==> config.mk <==
export PLATFORM = ihp-sg13g2
export DESIGN_NAME = bam8_prod_acc
export DESIGN_NICKNAME = d
export VERILOG_FILES = /design/src/rtl/bam8_prod_acc.sv
export SDC_FILE = /design/constraint.sdc
export NUM_CORES = 1
export LEC_CHECK = 0
export ABC_AREA = 1
export BUFFER_PORTS_ARGS = -buffer_cell sg13g2_buf_2
export CAP_MARGIN = 0
export CORE_MARGIN = 24
export CORE_UTILIZATION = 45
export DETAILED_ROUTE_END_ITERATION = 6
export GPL_TIMING_DRIVEN = 1
export PLACE_DENSITY = 0.71
export SYNTH_ARGS = -nofsm -noshare
export SYNTH_HDL_FRONTEND = slang
export SYNTH_SLANG_ARGS = --single-unit
==> constraint.sdc <==
create_clock -name clk -period 2.1 [get_ports clk]
set_clock_uncertainty 0.15 [all_clocks]
set_input_delay 0.315 -clock clk [delete_from_list [all_inputs] [get_ports clk]]
set_output_delay 0.315 -clock clk [all_outputs]
set_load 0.01 [all_outputs]
==> src/rtl/bam8_prod_acc.sv <==
// rtl/bam8_prod_acc.sv - accumulates BAM8 product beats into one term and hands it on over valid/ready
// Overflow handling: define BAM8_PROD_ACC_SAT_EN to clamp, leave undefined to wrap.
module bam8_prod_acc #(
  parameter int ACC_W = 24,
  parameter int LEN   = 16
) (
  input  logic             clk,
  input  logic             rst_n,
  input  logic             prod_valid,
  output logic             prod_ready,
  input  logic [15:0]      prod_data,
  input  logic             prod_last,
  output logic             acc_valid,
  input  logic             acc_ready,
  output logic [ACC_W-1:0] acc_data,
  output logic [7:0]       acc_cnt,
  output logic             acc_ovf
);

  typedef enum logic [1:0] {IDLE = 2'd0, ACCUM = 2'd1, HOLD = 2'd2} state_t;

  state_t           state;
  state_t           state_nxt;
  logic             beat;
  logic             close;
  logic [ACC_W-1:0] base;
  logic [ACC_W:0]   sum;
  logic [ACC_W-1:0] acc_nxt;
  logic [7:0]       cnt_nxt;
  logic             ovf_nxt;

  assign beat = prod_valid && prod_ready;

  // A term opening in IDLE starts from zero rather than the stale result.
  always_comb begin
    base    = (state == IDLE) ? '0 : acc_data;
    sum     = {1'b0, base} + {{(ACC_W - 15){1'b0}}, prod_data};
    cnt_nxt = (state == IDLE) ? 8'd1 : acc_cnt + 8'd1;
    ovf_nxt = ((state == IDLE) ? 1'b0 : acc_ovf) | sum[ACC_W];
    close   = prod_last || (cnt_nxt == 8'(LEN));
`ifdef BAM8_PROD_ACC_SAT_EN
    acc_nxt = sum[ACC_W] ? '1 : sum[ACC_W-1:0];
`else
    acc_nxt = sum[ACC_W-1:0];
`endif
  end

  always_ff @(posedge clk) begin
    if (!rst_n) state <= IDLE;
    else        state <= state_nxt;
  end

  always_comb begin
    state_nxt = state;
    case (state)
      IDLE, ACCUM: if (beat) state_nxt = close ? HOLD : ACCUM;
      HOLD:        if (acc_ready) state_nxt = IDLE;
      default:     state_nxt = IDLE;
    endcase
  end

  always_comb begin
    prod_ready = (state != HOLD);
    acc_valid  = (state == HOLD);
  end

  always_ff @(posedge clk) begin
    if (!rst_n) begin
      acc_data <= '0;
      acc_cnt  <= 8'd0;
      acc_ovf  <= 1'b0;
    end else if (beat) begin
      acc_data <= acc_nxt;
      acc_cnt  <= cnt_nxt;
      acc_ovf  <= ovf_nxt;
    end
  end

endmodule

* After elaboration in Yosys (flattened, before gate mapping)
Cells that the tools add are included.
** Operators by class
- Add/sub/neg operators :: 2
- Shifts and indexed selects :: 0
- Mux-type cells :: 7
- Bitwise gates (word level) :: 1
- Equal/unequal tests :: 6
- Reduce and logical (&&, ||, !) cells :: 5
- Multiply operators :: 0
- Div/mod/pow operators :: 0
- $lt $le $gt $ge :: 0
** Operators with widths (number)
- 24-bit by 16-bit adder with 25-bit output :: 1
- 24-bit two-way mux :: 1
- 8-bit by 1-bit adder with 8-bit output (second input constant) :: 1
- 8-bit by 5-bit equality test with 1-bit output (second input constant) :: 1
- 8-bit two-way mux :: 1
- 2-bit two-way mux :: 3
- 2-bit != test (second input constant) :: 2
- 2-bit one-hot mux with 2 select lines :: 1
- 2-bit by 1-bit equality test with 1-bit output (second input constant) :: 1
- 2-bit equality test (second input constant) :: 1
- 2-bit logical NOT :: 1
- 2-bit by 1-bit != test with 1-bit output (second input constant) :: 1
- 2-bit AND reduction :: 1
- 2-bit OR reduction :: 1
- 1-bit logical AND :: 1
- 1-bit logical OR :: 1
- 1-bit two-way mux :: 1
- 1-bit OR :: 1
** Storage, ports and cells
- Memories :: 0
- ROM bits :: 0
- Memory bits (writable) :: 0
- Register bits after elaboration :: 35
- Output and inout port bits :: 35
- Latch bits :: 0

* Logic depth before layout (Yosys ltp)
Gate-level depths: netlist (run 1).
- Depth in word-level cells :: 7
- Mapped depth :: 28
- Mapped depth without buffers :: 28

* Least setup slack after synthesis (run 1)
Ideal clock, no wire load.
- Path type :: register to register
- Start point :: register acc_data[0]
- End point :: register acc_ovf
- Path buffers :: 0
- Arrival time :: 1.767 ns
- Data required time :: 1.833 ns
- Slack :: 0.066 ns
- Cell stages (with the launch flop) :: 28
- Path through :: dfrbpq_1 nor2b_2 nand2_2 o21ai_1 nand2_1 nand2_2 nand2_2 nand2_2 nand2_2 nand2_2 nand2_2 nand2_2 nand2_2 nand3_1 nand3_1 nand2_1 nand3_1 nand2_2 nand2_2 nand2_2 nand2_2 nand2_2 nand2_2 nor2_2 nand2_2 nor2_2 nand2_1 nand2_1
** Between the ends
- Word-level cells in the longest chain between the ends :: 3
** Ends and longest elaborated chain
- from (decl) :: RTL line 15 : output logic [ACC_W-1:0] acc_data,
- from (signal assigned) :: RTL line 73 : acc_data <= acc_nxt;
- 24-bit two-way mux :: RTL line 36 : base = (state == IDLE) ? '0 : acc_data;
- 24-bit by 16-bit adder with 25-bit output :: RTL line 37 : sum = {1'b0, base} + {{(ACC_W - 15){1'b0}}, prod_data};
- 1-bit OR :: RTL line 39 : ovf_nxt = ((state == IDLE) ? 1'b0 : acc_ovf) | sum[ACC_W];
- to (signal assigned) :: RTL line 75 : acc_ovf <= ovf_nxt;
- to (decl) :: RTL line 17 : output logic acc_ovf
No other way between the ends.
A chain may end at the register's enable or synchronous reset.

* Final worst setup path (run 1)
- Start point :: register state[0]
- End point :: register acc_data[3]
** Between the ends
- Word-level cells in the longest chain between the ends :: 3
- Elaborated cells on any way between the ends :: 5
- Classes of those cells :: 1 x add/sub; 1 x eq/ne; 1 x mux; 2 x reduce/logical
** Ends and longest elaborated chain
- from (decl) :: RTL line 22 : state_t state;
- from (signal assigned) :: RTL line 50 : else state <= state_nxt;
- 2-bit logical NOT :: RTL line 36
- 24-bit two-way mux :: RTL line 36
- 24-bit by 16-bit adder with 25-bit output :: RTL line 37
Several ways; a longest one is shown, not always the timed one.

==> results_dict.tcl, run 1 <==
set metrics [dict create \
    yosys-top-cells-count "nand2_1, a21oi_1, dfrbpq_1" \
    p_int_mw 1.21 \
    metal2Wirelength_um 5070 \
    yosysUniqueCellTypes 23 \
    cts_tree "done" \
    tap_cells 0 \
    cts_sinks 35 \
    final_cells 494 \
    p_switching_mw 0.323 \
    die-area_um2 20600 \
    worstSetupPathType "flop to flop" \
    synth_most_common_cell "nand2_1" \
    wl_per_cell_um 19.3 \
    sw_frac_of_total_pct 21.0 \
    pwr_density_cell_nw_per_um2 270 \
    worst_pin_slew_ps 284 \
    rows 24 \
    coreArea_um2 8670 \
    rsz0062_at_grt "yes" \
    wl_metal3_um 3940 \
    num_vias 2490 \
    hold_path_class "input port to flop" \
    dp_hpwl_um 6990 \
    grt_pass1_vias 2532 \
    ir_drop_mv 2.90 \
    grt_first_pass_wirelength_um 15000 \
    ant_nets 0 \
    maxSlewHeadroom_pct 88.7 \
    hold_viol_final 0 \
    clockPowerShare_pct 21.7 \
    insertion_delay_ps 230 \
    htree_levels 3 \
    diodes 0 \
    worst_hold_slack_ps 135 \
    drive_gt1_share_pct 21.1 \
    grt_max_degree 9 \
    port_buffers 55 \
    pwr-share-seq_pct 62.3 \
    die_y_um 144 \
    required_ps 2050 \
    synth_compound_area_share_pct 14.9 \
    die_x_um 144 \
    initial_core_util_pct 47.5 \
    fin_tns_setup_ps -892 \
    drc_errors 0 \
    run_status "complete, but fails checks" \
    max_freq_ghz 0.428 \
    synth_comb_area_leader "simple AND/OR/NAND/NOR gates" \
    cts_buffers 9 \
    dp_cells 424 \
    combPwrFrac_pct 16.0 \
    nets 512 \
    synth_area_per_cell_um2 13.4 \
    ys_seq_area_share_pct 41.7 \
    grt.overflow.total 0 \
    failed_checks "negative setup slack" \
    viasPerCell 5.04 \
    startpoint_type "flop" \
    synth_mux_area_share_pct 0 \
    synth_flop_cell "dfrbpq_1" \
    cts.reportedPaths.clkPinSlew_ps 50 \
    cts-root-buf "buf_4" \
    synth_top_area_share_pct 41.7 \
    cp-end-kind "flop" \
    ys_top_cells_by_area "dfrbpq_1, a21oi_1, nand2_1, o21ai_1, xnor2_1" \
    synth-simple-area-share_pct 29.9 \
    finalMaxSlewViolations 0 \
    ios 56 \
    antenna_found_initial 0 \
    grt.total_usage_pct 6.58 \
    cts_buffer_depth 2 \
    dp_slack_ps -82.7 \
    crit_arrival_ps 2290 \
    crit_path_max_fanout 4 \
    netlist_instances 307 \
    fin_crit_ps 2340 \
    drv_fanout 0 \
    final_core_util_pct 65.8 \
    wl_metal4_um 504 \
    maxCapViolCount 0 \
    synth_largest_area_cell "dfrbpq_1" \
    ctsHoldBuffers 0 \
    ys_ff_latch 35 \
    synth_area_um2 4120 \
    synth_xor_xnor_area_share_pct 7.76 \
    gp_congestion 0.511 \
    yosys_warnings 1 \
    firstDrtPassIters 4 \
    drtIter0Drc 146 \
    syn_to_final_growth_pct 38.5 \
    p_leak_nw 210 \
    worst_slack_ps -237 \
    setup_violations 13 \
    min_period_over_period_pct 111 \
    finalWirelength_um 9510 \
]
-- sequential cells by signal, summed over array words and instances (netlist names) --
| name | flops |
|---|---|
| state | 2 |
| acc_ovf | 1 |
| acc_cnt | 8 |
| acc_data | 24 |
-- cell usage in the layout, fill, tap and decap left out, drive strengths merged --
| cell type | Yosys | layout |
|---|---|---|
| nand2 | 60 | 60 |
| and3 | 5 | 5 |
| nor3 | 10 | 10 |
| nand2b | 4 | 4 |
| a22oi | 2 | 2 |
| nor2b | 15 | 15 |
| o21ai | 28 | 28 |
| nor2 | 28 | 28 |
| nand3b | 1 | 1 |
| xnor2 | 13 | 13 |
| tiehi | 1 | 35 |
| nor4 | 1 | 1 |
| xor2 | 9 | 9 |
| nand3 | 13 | 13 |
| inv | 31 | 36 |
| a21oi | 37 | 37 |
| dfrbpq | 35 | 35 |
| and2 | 3 | 3 |
| buf | 9 | 157 |
| nand4 | 2 | 2 |
-- worst max-delay path, cell delays in order, from the launching register on --
cell	delay [ps]
dfrbpq_2	190
nor2_2	110
buf_2	130
buf_8	80
nor2b_2	40
xor2_1	140
buf_1	110
buf_1	70
buf_1	60
buf_1	60
buf_1	60
buf_1	60
buf_1	70
buf_1	80
buf_1	70
buf_1	70
buf_1	60
buf_1	70
buf_1	70
buf_1	70
buf_1	70
buf_1	60
buf_1	70
xnor2_1	90
a21oi_1	80
-- through the flow --
stage                     instance area, µm²  power (mW)
after global routing                    5700        1.61
final                                   5700        1.54
after detailed placement                5070        1.17
after floorplan                         4360        1.09
after global placement                  5070        1.17
after CTS                               5640        1.53
-- cell type report --
cell class | instances | area [µm²]
tie | 35 | 254
timing repair buffer | 148 | 1200
clock buffer | 9 | 131
sequential | 35 | 1720
clock inverter | 5 | 27.2
fill | 480 | 2960
inverter | 31 | 171
multi-input combinational | 231 | 2200
-- path summary, 6_finish.rpt --
check        slack (ps)           to       from  depth (start not counted)
min                 130     state[1]  acc_ready                          3
min reg2reg         150      acc_ovf    acc_ovf                          2
max                -240  acc_data[3]   state[0]                         24
max reg2reg        -240  acc_data[3]   state[0]                         24
-- kinds of logic after synthesis --
| logic type | Yosys count |
|---|---|
| simple gates | 142 |
| compound gates | 67 |
| buf+inv | 40 |
| flops | 35 |
| xor+xnor | 22 |
| other cells | 1 |
-- per-layer routing --
metal / vias to the layer above / global-route usage [%] / part of all wire [%]
Metal5: - / 0 / 0
Metal4: 0 / 0.685 / 5.3
Metal3: 59 / 9.49 / 41
Metal2: 1067 / 17.1 / 53
Metal1: 1364 / - / -
-- what timing repair did --
action                                  4_1_cts  5_1_grt
setup buffers                                55        3
endpoints found under the setup margin        9       15
pin swaps                                     5        6
gates resized for setup                       4       16
-- power by group through the flow --
stage               logic [mW]  registers (mW)  clock network (mW)
floorplan                0.116           0.972                   0
global placement         0.200           0.968                   0
detailed placement       0.204           0.969                   0
CTS                      0.232           0.958               0.344
global route             0.275           0.961               0.373
finish                   0.245           0.959               0.334
No activity file was read; power rests on OpenSTA's default activity.
==> inputs of run 2 (changes only) <==
CELL_PAD_IN_SITES_DETAIL_PLACEMENT = 0   (was not set)
CELL_PAD_IN_SITES_GLOBAL_PLACEMENT = 1   (was not set)
CORE_UTILIZATION = 38   (was 45)
PLACE_DENSITY = not set   (was 0.71)
PLACE_DENSITY_LB_ADDON = 0.1   (was not set)
==> run 2 against run 1 <==
The flow still finishes with violations (negative setup slack). Setup slack improved by 230 ps. Global-route usage fell by 1.5 points. Maximum frequency rose by 11%. Sequential power barely moved. Via count fell by 11%. Die area rose by 12%. First-iteration DRC count fell by 20%.
==> results_dict.tcl, run 2 (synthesis results as in run 1) <==
set metrics [dict create \
    drive_gt1_share_pct 23.1 \
    final_core_util_pct 52.4 \
    maxCapViolCount 0 \
    wl_metal4_um 47 \
    cts_buffers 9 \
    htree_levels 3 \
    fin_area_um2 5340 \
    largest_reg_flops 24 \
    max_freq_ghz 0.475 \
    top_register "acc_data" \
    rows 26 \
    cts_sinks 35 \
    grt.total_usage_pct 5.11 \
    diodes 0 \
    cts_tree "done" \
    finalMaxSlewViolations 0 \
    die-area_um2 23100 \
    placed_area_um2 5070 \
    grt.overflow.total 0 \
    tap_cells 0 \
    pwr_density_cell_nw_per_um2 282 \
    die_x_um 152 \
    drv_fanout 0 \
    ir_drop_mv 3.85 \
    finalWirelength_um 8630 \
    cts_buffer_depth 2 \
    fin_crit_ps 2110 \
    drtIter0Drc 117 \
    cp-end-kind "flop" \
    nets 463 \
    coreArea_um2 10200 \
    syn_to_final_growth_pct 29.7 \
    rsz0062_at_grt "yes" \
    final_cells 445 \
    dp_hpwl_um 6920 \
    cts.reportedPaths.clkPinSlew_ps 40 \
    worst_pin_slew_ps 205 \
    reg.largest.list "acc_data x24, acc_cnt x8, state x2" \
    min_period_over_period_pct 100 \
    failed_checks "negative setup slack" \
    cts-root-buf "buf_4" \
    hold_viol_final 0 \
    maxSlewHeadroom_pct 91.8 \
    firstDrtPassIters 4 \
    dr.max_layer_used "Metal4" \
    final_common_cell "buf_2" \
    viasPerCell 5.01 \
    grt_max_degree 9 \
    final_cell_mix "buf_2, nand2_1, buf_1, a21oi_1" \
    metal2Wirelength_um 4650 \
    hold_path_class "input port to flop" \
    crit_arrival_ps 2060 \
    startpoint_type "flop" \
    grt_first_pass_wirelength_um 13500 \
    antenna_found_initial 0 \
    run_status "complete, but fails checks" \
    p_leak_nw 316 \
    initial_core_util_pct 40.4 \
    die_y_um 152 \
    required_ps 2050 \
    setup_violations 2 \
    drc_errors 0 \
    num_vias 2228 \
    worst_slack_ps -7.40 \
    port_buffers 55 \
    ant_nets 0 \
    worstSetupPathType "flop to flop" \
    rrSetupSlack_ps -7 \
    grt_pass1_vias 2274 \
    crit_path_max_fanout 4 \
    wl_metal3_um 3930 \
    dp_cells 425 \
    gp_congestion 0.515 \
    ios 56 \
    wl_per_cell_um 19.4 \
    insertion_delay_ps 230 \
]
## run 2: cell types whose count changed in the layout (fill, tap and decap cells not counted), moves of 2 or more
cell | previous run | this run
buf_1 | 87 | 40
buf_2 | 60 | 58
dfrbpq_1 | 34 | 32
dfrbpq_2 | 1 | 3
nor2_1 | 20 | 22
nor2_2 | 8 | 6
## run 2: path summary, 6_finish.rpt
| check | cells past startpoint | start | endpoint |
|---|---|---|---|
| max | 24 | state[1] | acc_data[15] |
| min | 3 | rst_n | acc_data[23] |
| max reg2reg | 24 | state[1] | acc_data[15] |
| min reg2reg | 2 | acc_ovf | acc_ovf |
## run 2: power by group
part	switching [mW]	internal (mW)
logic	0.120	0.0907
registers	0.0184	0.941
clock network	0.171	0.164
total	0.310	1.20
## run 2: worst max-delay path: stages (launching register included)
cell and delay, ps:
dfrbpq_2 190, nor2_2 140, buf_2 130, nor2b_2 40, xor2_1 110, nand2_2 60, nand2_2 40, nand2_2 50
nand2_2 40, nand2_2 50, nand2_2 40, nand2_2 50, nand3_1 50, buf_1 80, nand2_2 50, nor2_1 60
nor2_1 50, o21ai_1 120, nand3_1 90, nand2_1 60, nand2_1 50, nand2_1 40, nand2_1 60, xnor2_1 100
a21oi_1 60
## run 2: layout make-up
cell class / count / area (µm²)
fillers: 659 / 4850
multi-input cells: 231 / 2200
flip-flops and latches: 35 / 1720
repair buffers: 99 / 831
tie cells: 35 / 254
inverters: 31 / 171
clock buffers: 9 / 131
clock inverters: 5 / 27.2
## run 2: through the flow
step | hold WS [ps] | setup WS (ps) | TNS, ps | power, mW
finish | 127 | -7.40 | -10.1 | 1.51
global route | 115 | -220 | -2030 | 1.58
CTS | 125 | 4.57 | 0 | 1.52
detailed placement | 137 | -68.6 | -388 | 1.18
global placement | 139 | -26.9 | -107 | 1.17
floorplan | 147 | 65.5 | 0 | 1.09
## run 2: metal layers
| metal | GRT usage, % | vias to the layer above |
|---|---|---|
| Metal1 | - | 1262 |
| Metal2 | 12.2 | 954 |
| Metal3 | 8.61 | 12 |
| Metal4 | 0 | 0 |
| Metal5 | 0 | - |
## run 2: timing repair
action	4_1_cts	5_1_grt
endpoints found under the setup margin	9	11
pin swaps	5	8
hold buffers	0	0
cloned	0	0
gates resized for setup	4	14
setup buffers	1	5
==> inputs of run 3 (changes only) <==
ABC_AREA = 0   (was 1)
CORE_UTILIZATION = 41   (was 38)
==> run 3 against run 2 <==
The flow now finishes without violations. Routed wire length rose by 60%. Setup slack improved by 46 ps. Via count rose by 65%. Clock-buffer cell count did not move. Worst hold slack improved by 14 ps. Die area rose by 23%. Register-to-register slack improved by 50 ps. Cell count rose by 40%. First-iteration DRC count rose by 85%. Maximum frequency rose by 2.2%. Sequential power rose by 1%. Design area rose by 35%. Critical path type unchanged. Largest cell class unchanged. Highest routed layer is now Metal5.
==> results_dict.tcl, run 3 <==
set metrics [dict create \
    antenna_found_initial 0 \
    crit_path_max_fanout 5 \
    metal2Wirelength_um 7300 \
    dp_cells 600 \
    grt_max_degree 9 \
    die-area_um2 28500 \
    grt_first_pass_wirelength_um 21900 \
    netlist_instances 471 \
    insertion_delay_ps 230 \
    cts.reportedPaths.clkPinSlew_ps 40 \
    ctsHoldBuffers 0 \
    final_cell_mix "buf_1, buf_2, o21ai_1, nand2_1" \
    worstSetupPathType "flop to flop" \
    num_vias 3671 \
    final_common_cell "buf_1" \
    viasPerCell 5.90 \
    crit_arrival_ps 2010 \
    synth_area_per_cell_um2 12.7 \
    drc_errors 0 \
    p_leak_nw 447 \
    nets 640 \
    rsz0062_at_grt "yes" \
    grt.overflow.total 0 \
    grt_pass1_vias 3555 \
    maxSlewHeadroom_pct 90.0 \
    required_ps 2050 \
    dp_hpwl_um 11000 \
    min_period_over_period_pct 98.2 \
    top_register "acc_data" \
    final_cells 622 \
    die_y_um 169 \
    ant_nets 0 \
    cts_sinks 35 \
    crit_chain "a21o_1 -> a221oi_1 -> buf_2 -> o21ai_1 -> and4_1 -> buf_8 -> or4_1 -> a221oi_1 -> a21o_1 -> and4_1 -> nor3_2 -> o21ai_1" \
    syn_to_final_growth_pct 20.6 \
    pwr_density_cell_nw_per_um2 233 \
    synth_top_area_share_pct 28.6 \
    yosys-top-cells-count "o21ai_1, nand2_1, nor2_1" \
    port_buffers 55 \
    rows 31 \
    drive_gt1_share_pct 14.8 \
    synth_most_common_cell "o21ai_1" \
    diodes 0 \
    gp_congestion 0.495 \
    htree_levels 3 \
    setup_violations 0 \
    run_status "finished, final reports clean" \
    slowest_delay_ps 220 \
    drv_fanout 0 \
    coreArea_um2 14100 \
    yosysUniqueCellTypes 33 \
    firstDrtPassIters 4 \
    ios 56 \
    finalWirelength_um 13800 \
    initial_core_util_pct 42.4 \
    dr.max_layer_used "Metal5" \
    wl_metal3_um 5940 \
    maxCapViolCount 0 \
    fin_crit_ps 2060 \
    cts_buffer_depth 2 \
    cts_tree "done" \
    power_mw 1.68 \
    ir_drop_mv 3.36 \
    reg.largest.list "acc_data x24, acc_cnt x8, state x2" \
    ys_seq_area_share_pct 28.6 \
    die_x_um 169 \
    grt.total_usage_pct 6.54 \
    worst_pin_slew_ps 251 \
    ys_top_cells_by_area "dfrbpq_1, o21ai_1, a21oi_1, nand2_1, nand3_1" \
    max_freq_ghz 0.485 \
    cp_slowest_cell "or4_1" \
    wl_per_cell_um 22.2 \
    hold_path_class "flop to flop" \
    yosys_warnings 1 \
    wl_metal4_um 548 \
    synth_area_um2 5990 \
    cts_buffers 9 \
    hold_viol_final 0 \
    finalMaxSlewViolations 0 \
    synth_flop_cell "dfrbpq_1" \
    synth_largest_area_cell "dfrbpq_1" \
    startpoint_type "flop" \
    cp-end-kind "flop" \
    tap_cells 0 \
    drtIter0Drc 217 \
    dp_slack_ps -126 \
    largest_reg_flops 24 \
    ys_ff_latch 35 \
    cts-root-buf "buf_4" \
    worst_slack_ps 38.4 \
]
run 3: changes by cell type after synthesis, moves of 10 or more:
cell / delta
and2_1: +13
a22oi_1: +20
buf_1: +23
o21ai_1: +29
mux2_1: +12
nand2_2: -16
nor2_1: +11
nand3_1: +17
a21o_1: +12
xnor2_1: -10
run 3: timing repair:
item / in CTS / in global routing
resized for setup: 1 / 16
setup endpoints to repair: 1 / 15
pin swaps: 1 / 19
setup buffers: 0 / 8
run 3: final cells by class:
type                    instances  area [µm²]
clock inverters                 5        27.2
inverters                      22         120
repair buffers                147        1200
multi-input cells             369        3760
tie cells                      35         254
flip-flops and latches         35        1720
clock buffers                   9         131
fillers                       917        6900
run 3: critical path, delay by kind of cell, from the launching register on:
family | cells | cell delay, ps
compound gates | 6 | 800
flops | 1 | 200
simple gates | 4 | 570
buf+inv | 2 | 220
run 3: layer usage:
metal | up-vias | global-route usage (%)
Metal4 | 2 | 0
Metal5 | - | 0
Metal2 | 1622 | 16.7
Metal1 | 1963 | -
Metal3 | 84 | 10.2
run 3: stage by stage:
| step | setup TNS, ps | utilization (%) | hold slack (ps) | cell area (µm²) |
|---|---|---|---|---|
| 3_3_place_gp | -685 | 49.1 | 132 | 6940 |
| 2_1_floorplan | -207 | - | 134 | 6240 |
| 4_1_cts | 0 | 50.3 | 124 | 7100 |
| 5_1_grt | -703 | 51.1 | 118 | 7220 |
| 6_report | 0 | 51.1 | 141 | 7220 |
| 3_5_place_dp | -881 | 49.1 | 133 | 6940 |
run 3: power by group:
part	internal (mW)	switching, mW
logic	0.155	0.210
clock network	0.165	0.183
registers	0.941	0.0289
run 3: path summary, 6_finish.rpt:
kind | from | end | slack, ps | depth (start not counted)
worst max-delay path | acc_data[0] | acc_data[15] | 40 | 12
worst min-delay path | state[1] | state[0] | 140 | 1
worst max register to register | acc_data[0] | acc_data[15] | 40 | 12
worst min register to register | state[1] | state[0] | 140 | 1
run 3: cells by family after synthesis:
kind of cell / after synthesis / share of synthesized area (%)
mux: 12 / 3.64
compound gates: 133 / 22.4
xor+xnor: 12 / 2.91
buf+inv: 66 / 9.18
other cells: 1 / 0.121
flops: 35 / 28.6
simple gates: 212 / 33.2
